`src/rtl/video_pkg.sv`:
```
`default_nettype none
// +----------------------------------------------------------------------+
// | video_pkg: shared raster timing defaults, pattern and sequencer types |
// | Revision: 1.0                                                        |
// +----------------------------------------------------------------------+
package video_pkg;

  localparam int c_h_total  = 800;
  localparam int c_v_total  = 600;
  localparam int c_h_active = 640;
  localparam int c_v_active = 480;

  typedef enum logic [1:0] {
    PAT_SMPTE     = 2'd0,
    PAT_GRAY16    = 2'd1,
    PAT_PRIMARIES = 2'd2,
    PAT_SPECTRUM  = 2'd3
  } pattern_e;

  typedef enum logic [0:0] {
    RUN  = 1'b0,
    PEND = 1'b1
  } seq_state_e;

  // Index width that never collapses to zero bits for tiny counts.
  function automatic int clog2_min1(input int n);
    return (n > 2) ? $clog2(n) : 1;
  endfunction

endpackage
`default_nettype wire

```
`src/rtl/frame_hold_counter.sv`:
```
`default_nettype none
// +----------------------------------------------------------------------+
// | frame_hold_counter: counts frame boundaries, pulses on the last one  |
// | Revision: 1.0                                                        |
// +----------------------------------------------------------------------+
module frame_hold_counter
  import video_pkg::*;
#(
  parameter int HOLD_FRAMES = 120
) (
  input  logic clk,
  input  logic rst,
  input  logic i_bnd,
  input  logic i_clear,
  input  logic i_enable,
  output logic o_wrap
);

  localparam int              c_cw   = clog2_min1(HOLD_FRAMES);
  localparam logic [c_cw-1:0] c_last = c_cw'(HOLD_FRAMES - 1);

  logic [c_cw-1:0] r_cnt;

  // A clear on the same boundary suppresses the wrap, so an apply wins.
  assign o_wrap = i_bnd && i_enable && !i_clear && (r_cnt == c_last);

  always_ff @(posedge clk) begin
    if (rst) begin
      r_cnt <= '0;
    end else if (i_clear) begin
      r_cnt <= '0;
    end else if (i_bnd && i_enable) begin
      r_cnt <= (r_cnt == c_last) ? '0 : r_cnt + 1'b1;
    end
  end

endmodule
`default_nettype wire

```
`src/rtl/pattern_sequencer.sv`:
```
`default_nettype none
// +----------------------------------------------------------------------+
// | pattern_sequencer: selects the test pattern, switching only at frame  |
// | boundaries, and emits a data-enable aligned to the generator latency  |
// | Revision: 1.0                                                        |
// +----------------------------------------------------------------------+
module pattern_sequencer
  import video_pkg::*;
#(
  parameter  int HMAX         = c_h_total,
  parameter  int VMAX         = c_v_total,
  parameter  int HA           = c_h_active,
  parameter  int VA           = c_v_active,
  parameter  int NUM_PATTERNS = 4,
  parameter  int HOLD_FRAMES  = 120,
  localparam int PW           = clog2_min1(NUM_PATTERNS)
) (
  input  logic                    clk,
  input  logic                    rst,
  input  logic [$clog2(HMAX)-1:0] i_hcount,
  input  logic [$clog2(VMAX)-1:0] i_vcount,
  input  logic                    i_cfg_valid,
  output logic                    o_cfg_ready,
  input  logic                    i_cfg_auto,
  input  logic [PW-1:0]           i_cfg_pattern,
  output logic [PW-1:0]           o_pattern_sel,
  output logic                    o_auto,
  output logic                    o_frame_start,
  output logic                    o_de
);

  localparam int               c_hcw      = $clog2(HMAX);
  localparam int               c_vcw      = $clog2(VMAX);
  localparam logic [c_hcw-1:0] c_hlast    = c_hcw'(HMAX - 1);
  localparam logic [c_vcw-1:0] c_vlast    = c_vcw'(VMAX - 1);
  localparam logic [c_hcw-1:0] c_ha       = c_hcw'(HA);
  localparam logic [c_vcw-1:0] c_va       = c_vcw'(VA);
  localparam logic [PW-1:0]    c_pat_last = PW'(NUM_PATTERNS - 1);

  seq_state_e      r_state;
  seq_state_e      w_state_nxt;
  logic            r_cfg_auto;
  logic [PW-1:0]   r_cfg_pat;
  logic [PW-1:0]   r_sel;
  logic            r_auto;
  logic            r_frame_start;
  logic            r_de;
  logic            w_bnd;
  logic            w_hs;
  logic            w_apply;
  logic            w_wrap;
  logic [PW-1:0]   w_apply_pat;

  assign w_bnd       = (i_hcount == c_hlast) && (i_vcount == c_vlast);
  assign o_cfg_ready = (r_state == RUN) && !rst;
  assign w_hs        = i_cfg_valid && o_cfg_ready;
  assign w_apply     = (r_state == PEND) && w_bnd;
  // Out-of-range indices are accepted but fall back to pattern 0.
  assign w_apply_pat = (int'(r_cfg_pat) < NUM_PATTERNS) ? r_cfg_pat : '0;

  always_ff @(posedge clk) begin
    if (rst) begin
      r_state <= RUN;
    end else begin
      r_state <= w_state_nxt;
    end
  end

  always_comb begin
    w_state_nxt = r_state;
    case (r_state)
      RUN:     if (w_hs)  w_state_nxt = PEND;
      PEND:    if (w_bnd) w_state_nxt = RUN;
      default: w_state_nxt = RUN;
    endcase
  end

  always_ff @(posedge clk) begin
    if (rst) begin
      r_cfg_auto <= 1'b1;
      r_cfg_pat  <= '0;
    end else if (w_hs) begin
      r_cfg_auto <= i_cfg_auto;
      r_cfg_pat  <= i_cfg_pattern;
    end
  end

  frame_hold_counter #(
    .HOLD_FRAMES (HOLD_FRAMES)
  ) u_hold (
    .clk      (clk),
    .rst      (rst),
    .i_bnd    (w_bnd),
    .i_clear  (w_apply || !r_auto),
    .i_enable (r_auto),
    .o_wrap   (w_wrap)
  );

  always_ff @(posedge clk) begin
    if (rst) begin
      r_sel         <= '0;
      r_auto        <= 1'b1;
      r_frame_start <= 1'b0;
      r_de          <= 1'b0;
    end else begin
      r_frame_start <= w_bnd;
      r_de          <= (i_hcount < c_ha) && (i_vcount < c_va);
      if (w_apply) begin
        r_sel  <= w_apply_pat;
        r_auto <= r_cfg_auto;
      end else if (w_wrap) begin
        r_sel <= (r_sel == c_pat_last) ? '0 : r_sel + 1'b1;
      end
    end
  end

  assign o_pattern_sel = r_sel;
  assign o_auto        = r_auto;
  assign o_frame_start = r_frame_start;
  assign o_de          = r_de;

endmodule
`default_nettype wire

```
`config.mk`:
```
export PLATFORM = asap7
export DESIGN_NAME = pattern_sequencer
export DESIGN_NICKNAME = d
export VERILOG_FILES = /design/src/rtl/video_pkg.sv /design/src/rtl/frame_hold_counter.sv /design/src/rtl/pattern_sequencer.sv
export SDC_FILE = /design/constraint.sdc
export NUM_CORES = 1
export LEC_CHECK = 0
export ABC_CLOCK_PERIOD_IN_PS = 637
export BUFFER_PORTS_ARGS = -buffer_cell BUFx2_ASAP7_75t_R
export CAP_MARGIN = 40
export CORE_ASPECT_RATIO = 0.75
export CORE_UTILIZATION = 55
export CORNER = BC
export CTS_BUF_LIST = BUFx4_ASAP7_75t_R
export DETAILED_ROUTE_END_ITERATION = 8
export HOLD_SLACK_MARGIN = 5.0
export PLACE_DENSITY_LB_ADDON = 0.05
export SKIP_LAST_GASP = 1
export SLEW_MARGIN = 20
export SYNTH_ARGS = -nofsm -noshare
export SYNTH_HDL_FRONTEND = slang
export SYNTH_SLANG_ARGS = --single-unit
export TNS_END_PERCENT = 5
```
`constraint.sdc`:
```
# times in ps, capacitances in fF
create_clock -name clk -period 637 [get_ports clk]
set_input_delay 127.4 -clock clk [delete_from_list [all_inputs] [get_ports clk]]
set_output_delay 127.4 -clock clk [all_outputs]
set_load 10 [all_outputs]
```
==> results of run 1 <==
worst paths after layout:
check | from | endpoint | slack (ps) | depth (start not counted)
worst max-delay path | rst | o_cfg_ready | 294 | 4
worst min-delay path | u_hold.r_cnt[2] | u_hold.r_cnt[2] | 43 | 1
worst max register to register | r_state | u_hold.r_cnt[4] | 439 | 6
worst min register to register | u_hold.r_cnt[2] | u_hold.r_cnt[2] | 43 | 1
kinds of logic (layout without fill, tap and decap cells):
family                    Yosys count  after routing  synth area share (%)
and+or+nand+nor                    54             54                 39.04
buffers and inverters              34             67                 11.38
DFF                                16             16                 34.04
AOI/OAI and AO/OA                  14             14                 12.02
xor gates and xnor gates            3              3                 3.511
report_power, final:
| group | internal, µW | switching (µW) | total [µW] |
|---|---|---|---|
| clock network | 11.8 | 13.2 | 25.0 |
| logic | 5.75 | 6.43 | 12.2 |
| registers | 38.7 | 0.706 | 39.4 |
registers in the layout, indices dropped and copies added (netlist names):
register and count:
u_hold.r_cnt 7, o_de 1, r_cfg_auto 1, o_pattern_sel 2
r_cfg_pat 2, r_state 1, o_auto 1, o_frame_start 1
worst max-delay path: cells and delay by family:
kind,cells,cell delay (ps)
AND/OR/NAND/NOR,1,18
buffers and inverters,3,67
per-stage QoR:
step / worst slack [ps] / std cells / hold slack [ps]
after global placement: 298.1 / 180 / 42.36
after global routing: 292.5 / 184 / 45.75
after floorplan: 315.7 / 121 / 40.53
final: 294.2 / 184 / 43.30
after detailed placement: 294.7 / 180 / 43.44
after CTS: 294.6 / 184 / 43.76
per-layer routing:
metal | part of all wire [%] | track usage (%) | wire length [µm] | vias to the layer above
M5 | 4.9 | 2.944 | 14 | 0
M4 | 11 | 4.836 | 33 | 17
M6 | 0 | 0 | 0 | 0
M2 | 35 | 14.90 | 101 | 621
M3 | 48 | 15.69 | 138 | 79
M1 | - | - | - | 482
M7 | 0 | 0 | 0 | -
area by class of cell:
| class | instances | area (µm²) |
|---|---|---|
| repair buffers | 31 | 2.260 |
| fillers | 136 | 6.124 |
| well taps | 30 | 0.8748 |
| clock inverters | 1 | 0.05832 |
| clock buffers | 3 | 0.3062 |
| flip-flops and latches | 16 | 4.666 |
| multi-input cells | 71 | 7.480 |
| inverters | 32 | 1.414 |
placed cells by master (no fill, tap or decap):
master and count:
AND2x2 5, AND3x1 3, AND4x1 5, AND5x1 2, AO21x1 2, AO221x1 1, AO22x1 1, AOI211x1 1
AOI21x1 2, BUFx2 31, BUFx4 3, DFFHQNx1 16, INVx1 31, INVx2 2, NAND2x1 6, NOR2x1 6
NOR3x1 1, OA211x2 3, OA21x2 2, OAI21x1 2, OR2x2 3, OR3x1 3, OR3x4 1, OR4x1 12
OR4x2 2, OR5x1 5, XNOR2x2 1, XOR2x2 2
==> results.ini, run 1 <==
[floorplanning]
fp.dieH_um=6.323
die_width_um=7.764
start_util_pct=59.12
std_cell_rows=15
io-pin-count=32
coreArea_um2=23.18
die-area_um2=49.09

[worst_setup_path]
crit_type=primary input to output port
cp.arrival_ps=215
required_ps=510
crit_path_end_kind=output port
crit_slowest_cell=BUFx2
critPathMaxFanout=11
slowest_delay_ps=25
start_kind=primary input
worstPathCellList=BUFx2 > INVx1 > AND2x2 > BUFx2
crit_path_frequent_cell=BUFx2

[layout]
areaGrowthSynthToFinish_pct=24.47
antenna_cells=0
final_cell_area_um2=17.06
fin_nets=181
final_util_pct=73.58
layout-drive-gt1-share_pct=35.71

[power]
leakagePower_uw=0.01002
vdd_drop_max_v=0.001856
power-per-cell-area_mw_per_mm2=4488
design_power_total_uw=76.55

[clock_tree]
postCtsResizedCells=0
ctsHoldBuffers=0
cts_buffer_depth=2
clk_latency_ps=38
cts_setup_buffers=0
cts_sinks=16
cts_max_level=1
clkSlewWorstSetupHoldPaths_ps=15
cts_tree=done
cts-root-buf=BUFx4
cts_inserted_buffers=3

[detailed_routing]
first_iter_violations=20
wl_um=287
ant_nets=0
drc=0
first_pass_iters=2
wl_per_cell_um=1.560
avgViaCountPerCell=6.516
via_count=1199

[sta]
drv_slew=0
max_slew_margin_pct=85.15
skew_ps=2.037
fmax_mhz=2917
grt_setup_unrepaired=no
setup_viol=0
final.setup.tns_ps=0
min_period_ps=342.8
min_period_over_period_pct=53.81
finalHoldViolations=0
worstMarginPinSlew_ps=47.52

[global_routing]
grt_pass1_vias=1207
grt_pass1_wl_um=499
grt-ovfl-total=0
gr-usage-all-layers_pct=7.823
grt_max_degree=12

[synthesis]
syn-mean-instance-area_um2=0.1133
synth_most_common_cell=INVx1
synth_flop_cell=DFFHQNx1
synthesis.nets=147
ys_seq_area_share_pct=34.04
async_flop_share_pct=0
syn-cell-area_um2=13.71
synth.area.top_cells=DFFHQNx1 (34%), INVx1 (9.9%), OR4x1 (8.9%), OR5x1 (4.3%), NAND2x1 (3.8%)
synth-seq-cells=16
synth_common_cells=INVx1 (31), DFFHQNx1 (16), OR4x1 (12)
synth.top_cell.area_share_pct=34.04
ys_warn_count=1
synth.largest_area_cell=DFFHQNx1
synthCells=121
ys_types=27

[placed_design]
gp_congestion=0.5004
port_buffers=31
placed_area_um2=16.69
dpl.hpwl_um=240.2

[flow_run]
cap_violations=0

[hold_path]
hold_path.class=register to register

[outcome]
status=finished clean

Power figures use the tool's default switching activity.
==> run 2, diff against run 1 <==
--- a/config.mk
+++ b/config.mk
@@ -5,11 +5,11 @@
 export SDC_FILE = /design/constraint.sdc
 export NUM_CORES = 1
 export LEC_CHECK = 0
-export ABC_CLOCK_PERIOD_IN_PS = 637
+export ABC_CLOCK_PERIOD_IN_PS = 340
 export BUFFER_PORTS_ARGS = -buffer_cell BUFx2_ASAP7_75t_R
 export CAP_MARGIN = 40
 export CORE_ASPECT_RATIO = 0.75
-export CORE_UTILIZATION = 55
+export CORE_UTILIZATION = 53
 export CORNER = BC
 export CTS_BUF_LIST = BUFx4_ASAP7_75t_R
 export DETAILED_ROUTE_END_ITERATION = 8
==> constraint.sdc (replaced) <==
# times in ps, capacitances in fF
create_clock -name clk -period 340 [get_ports clk]
set_input_delay 68 -clock clk [delete_from_list [all_inputs] [get_ports clk]]
set_output_delay 68 -clock clk [all_outputs]
set_load 10 [all_outputs]
==> run 2 against run 1 <==
Net effect:
- clock power grew 71%
- non-clock buffer count is the same
- worst setup slack lost 180 ps
- sequential share of layout area is the same
- largest power group unchanged
==> results.ini, run 2 (synthesis results as in run 1) <==
[clock_tree]
cts-root-buf=BUFx4
cts_sinks=16  ; unchanged
cts_max_level=1  ; unchanged
cts_buffer_depth=2  ; unchanged
ctsHoldBuffers=0  ; unchanged
clk_latency_ps=37  ; about the same
clkSlewWorstSetupHoldPaths_ps=14  ; about the same
cts_setup_buffers=0  ; unchanged
postCtsResizedCells=0  ; unchanged
cts_tree=done
cts_inserted_buffers=3  ; unchanged

[detailed_routing]
wl_m4_um=27  ; -18%
first_pass_iters=3  ; +1
via_count=1129  ; -5.8%
ant_nets=0  ; unchanged
wl_um=262  ; -8.7%
avgViaCountPerCell=6.103  ; -6.3%
wl_m2_um=105  ; +4.0%
first_iter_violations=20  ; unchanged
wl_per_cell_um=1.416  ; -9.2%
wl_m3_um=114  ; -17%
drc=0  ; unchanged

[layout]
antenna_cells=0  ; unchanged
fin_nets=181  ; unchanged
top_register=u_hold.r_cnt
largest_reg_flops=7  ; unchanged
fillCellCount=139  ; +2.2%
regArea_um2=4.666  ; unchanged
layout-drive-gt1-share_pct=35.29  ; -0.42 points
areaGrowthSynthToFinish_pct=24.47  ; unchanged
multi_input_area_um2=7.480  ; unchanged
layoutNonFillerInstCount=185  ; +0.54%
final_cell_area_um2=17.06  ; unchanged
final_util_pct=67.71  ; -5.9 points
mostFrequentLayoutCells=INVx1 (31), BUFx2 (31), DFFHQNx1 (16), OR4x1 (12)

[hold_path]
whs_endpoint=u_hold.r_cnt[2]
hold_path.class=register to register
min_delay_path_depth=1  ; unchanged
min_from=u_hold.r_cnt[2]

[floorplanning]
die_width_um=7.871  ; +1.4%
die-area_um2=50.40  ; +2.7%
fp.dieH_um=6.403  ; +1.3%
start_util_pct=54.40  ; -4.7 points
io-pin-count=32  ; unchanged
coreArea_um2=25.19  ; +8.7%
std_cell_rows=16  ; +1

[worst_setup_path]
crit_type=primary input to output port
reg2regPathDepth=6  ; unchanged
worstPathCellList=BUFx2 > INVx1 > AND2x2 > BUFx2
crit_path_frequent_cell=BUFx2
r2r-end=u_hold.r_cnt[4]
required_ps=272  ; -238 ps
critPathMaxFanout=11  ; unchanged
crit_path_end_kind=output port
start_kind=primary input
regToRegSetupSlack_ps=144  ; -294 ps
cp.arrival_ps=156  ; -59 ps
crit_slowest_cell=BUFx2
reg2reg_from=r_state
slowest_delay_ps=25  ; about the same

[sta]
worstMarginPinSlew_ps=47.60  ; +0.08353 ps
min_period_ps=224.1
min_period_over_period_pct=65.91
grt_setup_unrepaired=no
finalHoldViolations=0  ; unchanged
drv_slew=0  ; unchanged
postLayoutSetupSlackWorst_ps=115.9  ; -178.3 ps
max_slew_margin_pct=85.12  ; about the same
final.setup.tns_ps=0  ; unchanged
setup_viol=0  ; unchanged
fmax_mhz=4462
skew_ps=1.456  ; -0.5810 ps

[placed_design]
gp_congestion=0.5051  ; +0.94%
pre_cts_ws_ps=81.24  ; -213.4 ps
port_buffers=31  ; unchanged
dpl.hpwl_um=224.2  ; -6.7%
placed_area_um2=16.75  ; +0.35%
dp.cells=182  ; +1.1%

[power]
leakagePower_uw=0.009988  ; -0.33%
vdd_drop_max_v=0.004593  ; +150%
power-per-cell-area_mw_per_mm2=8159  ; +82%

[outcome]
status=finished clean

[global_routing]
grt-ovfl-total=0  ; unchanged
grt_max_degree=12  ; unchanged
grt_pass1_wl_um=458  ; -8.2%
grt_pass1_vias=1161  ; -3.8%
gr-usage-all-layers_pct=7.070  ; -0.75 points

[flow_run]
cap_violations=0  ; unchanged

==> run 2: routing by layer <==
layer,vias up,global-route usage [%],part of all wire (%)
M1,481,-,-
M3,64,12.36,44
M4,20,4.534,10
M5,0,2.761,5.7
M6,0,0,0
M2,564,15.44,40
M7,-,0,0
==> run 2: worst max path at each step <==
| stage | from | end | slack, ps | depth (start not counted) |
|---|---|---|---|---|
| 3_5_place_dp | i_vcount[9] | u_hold.r_cnt[6] | 81 | 7 |
| 6_report | rst | o_cfg_ready | 116 | 4 |
| 5_1_grt | rst | o_cfg_ready | 114 | 4 |
| 3_3_place_gp | i_vcount[9] | u_hold.r_cnt[6] | 84 | 7 |
| 2_1_floorplan | i_vcount[9] | u_hold.r_cnt[6] | 103 | 6 |
| 4_1_cts | rst | o_cfg_ready | 116 | 4 |
==> run 2: where the power goes <==
part	leakage (µW)	total, µW	switching [µW]	internal, µW
Sequential	0.00255	73.8	1.31	72.5
Clock	0.000228	42.8	21.5	21.2
Combinational	0.00721	22.6	11.8	10.8
Total	0.00999	139	34.7	105
==> run 2: per-stage QoR <==
step	hold WS, ps	total power (µW)
floorplan	40.53	88.65
global placement	42.66	98.33
detailed placement	42.62	98.69
CTS	43.33	139.0
global route	44.92	142.9
finish	43.05	139.2
==> run 2: worst max-delay path: cells and delay by family <==
family | cells | cell delay [ps]
buffers and inverters | 3 | 68
and+or+nand+nor | 1 | 18
==> run 2: cell type report <==
cell class              count  share of cell area [%]
flip-flops and latches     16                   27.35
clock buffers               3                   1.795
repair buffers             31                   13.25
inverters                  32                   8.291
multi-input cells          71                   43.85
well taps                  32                   5.470
==> run 3, diff against run 2 <==
--- a/config.mk
+++ b/config.mk
@@ -5,7 +5,7 @@
 export SDC_FILE = /design/constraint.sdc
 export NUM_CORES = 1
 export LEC_CHECK = 0
-export ABC_CLOCK_PERIOD_IN_PS = 340
+export ABC_CLOCK_PERIOD_IN_PS = 210
 export BUFFER_PORTS_ARGS = -buffer_cell BUFx2_ASAP7_75t_R
 export CAP_MARGIN = 40
 export CORE_ASPECT_RATIO = 0.75
==> constraint.sdc (replaced) <==
# times in ps, capacitances in fF
create_clock -name clk -period 210 [get_ports clk]
set_input_delay 42 -clock clk [delete_from_list [all_inputs] [get_ports clk]]
set_output_delay 42 -clock clk [all_outputs]
set_load 10 [all_outputs]
==> run 3 against run 2 <==
Net effect:
- sequential power is 63% higher
- design area is 5.6% higher
- non-clock buffer count is 11 higher
- first-iteration DRC count is 140% higher
- clock power is 61% higher
- register-to-register slack worse by 110 ps
- die area stayed put
- clock skew is 0.50 ps higher
==> results.ini, run 3 (synthesis results as in run 1) <==
[detailed_routing]
first_pass_iters=4  ; +1
wl_um=270  ; +3.1%
via_count=1201  ; +6.4%
wl_per_cell_um=1.378  ; -2.7%
first_iter_violations=47  ; +140%
avgViaCountPerCell=6.128  ; +0.41%
ant_nets=0  ; unchanged
drc=0  ; unchanged

[worst_setup_path]
cp.arrival_ps=209  ; +53 ps
path_buf_inv=2  ; -1
cp_top_family=simple AND/OR/NAND/NOR gates
crit_type=primary input to register
worstPathCellList=BUFx2 > INVx1 > OR4x1 > OR5x1 > OR5x1 > XOR2x2 > AND2x2
crit_path_frequent_cell=OR5x1
slowest_delay_ps=41  ; +16 ps
required_ps=239  ; -33 ps
crit_slowest_cell=OR5x1
critPathMaxFanout=4  ; -7
start_kind=primary input
crit_path_end_kind=register

[placed_design]
placed_area_um2=17.71  ; +5.7%
port_buffers=31  ; unchanged
pre_cts_ws_ps=-13.55  ; -94.79 ps
dpl.hpwl_um=237.1  ; +5.8%
gp_congestion=0.5006  ; -0.89%

[sta]
postLayoutSetupSlackWorst_ps=30.47  ; -85.44 ps
skew_ps=1.958  ; +0.5023 ps
max_slew_margin_pct=87.37  ; +2.2 points
grt_setup_unrepaired=no
min_period_over_period_pct=85.49
min_period_ps=179.5
setup_viol=0  ; unchanged
drv_slew=0  ; unchanged
holdWs_ps=19.80  ; -23.25 ps
worstMarginPinSlew_ps=40.43  ; -7.171 ps
fmax_mhz=5570
finalHoldViolations=0  ; unchanged

[layout]
top_register=u_hold.r_cnt
mostFrequentLayoutCells=INVx1 (31), BUFx2 (31), DFFHQNx1 (16), OR4x1 (12), BUFx3 (11)
areaGrowthSynthToFinish_pct=31.49
fillCellCount=144  ; +3.6%
regArea_um2=4.666  ; unchanged
fin_nets=192  ; +6.1%
final_cell_area_um2=18.02  ; +5.6%
largest_reg_flops=7  ; unchanged
final_util_pct=71.53  ; +3.8 points
antenna_cells=0  ; unchanged
multi_input_area_um2=7.480  ; unchanged
layout-drive-gt1-share_pct=39.63  ; +4.3 points

[floorplanning]
fp.dieH_um=6.403  ; unchanged
start_util_pct=54.40  ; unchanged
die_width_um=7.871  ; unchanged
coreArea_um2=25.19  ; unchanged
io-pin-count=32  ; unchanged
std_cell_rows=16  ; unchanged
die-area_um2=50.40  ; unchanged

[clock_tree]
clk_latency_ps=37  ; about the same
cts_tree=done
ctsHoldBuffers=0  ; unchanged
clkSlewWorstSetupHoldPaths_ps=14  ; about the same
cts-root-buf=BUFx4
cts_sinks=16  ; unchanged
cts_setup_buffers=0  ; unchanged
cts_inserted_buffers=3  ; unchanged
cts_max_level=1  ; unchanged
postCtsResizedCells=0  ; unchanged
cts_buffer_depth=2  ; unchanged

[global_routing]
gr-usage-m3_pct=13.89  ; +1.5 points
grt_pass1_wl_um=475  ; +3.7%
gr-usage-all-layers_pct=7.390  ; +0.32 points
grt-ovfl-total=0  ; unchanged
grt_max_degree=11  ; -1
m4_usage_pct=4.277  ; -0.26 points
grt_pass1_vias=1221  ; +5.2%
gr-max-usage-layer=M2
globalRoutem2Util_pct=15.77  ; +0.34 points

[power]
vdd_drop_max_v=0.007269  ; +58%
power-per-cell-area_mw_per_mm2=12670  ; +55%
leakagePower_uw=0.01113  ; +11%

[flow_run]
cap_violations=0  ; unchanged

[hold_path]
hold_path.class=primary input to register

[outcome]
status=finished clean

==> run 3: cell count changes in the layout (fill, tap and decap cells not counted) <==
cell / delta
BUFx3: +11
==> run 3: power by group <==
group	total (µW)	internal, µW	switching, µW
clock network	68.9	34.4	34.5
registers	120	117	2.11
logic	39.9	19.9	19.9
==> run 3: layout make-up <==
class / instances / area share, %
flip-flops and latches: 16 / 25.89
multi-input cells: 71 / 41.50
well taps: 32 / 5.178
clock buffers: 3 / 1.699
repair buffers: 42 / 17.88
inverters: 32 / 7.848
==> run 3: per-stage QoR <==
step                      power (µW)  setup TNS, ps  instances
after floorplan                143.5              0        121
after global placement         162.5         -44.06        193
after detailed placement       163.0         -54.68        193
after CTS                      228.5              0        196
after global routing           234.2              0        196
final                          228.3              0        196
==> run 3: metal layers <==
metal,up-vias,routed length (µm),part of all wire [%]
M3,83,121,45
M2,593,108,40
M4,22,26,9.6
M5,0,15,5.6
M6,0,0,0
M7,-,0,0
M1,503,-,-
==> run 3: final timing paths <==
| path | startpoint | endpoint | slack [ps] | cells after the start |
|---|---|---|---|---|
| worst max-delay path | i_hcount[8] | u_hold.r_cnt[1] | 30 | 7 |
| worst min-delay path | i_cfg_valid | r_state | 20 | 2 |
| worst max register to register | r_state | u_hold.r_cnt[4] | 32 | 6 |
| worst min register to register | u_hold.r_cnt[2] | u_hold.r_cnt[2] | 44 | 1 |
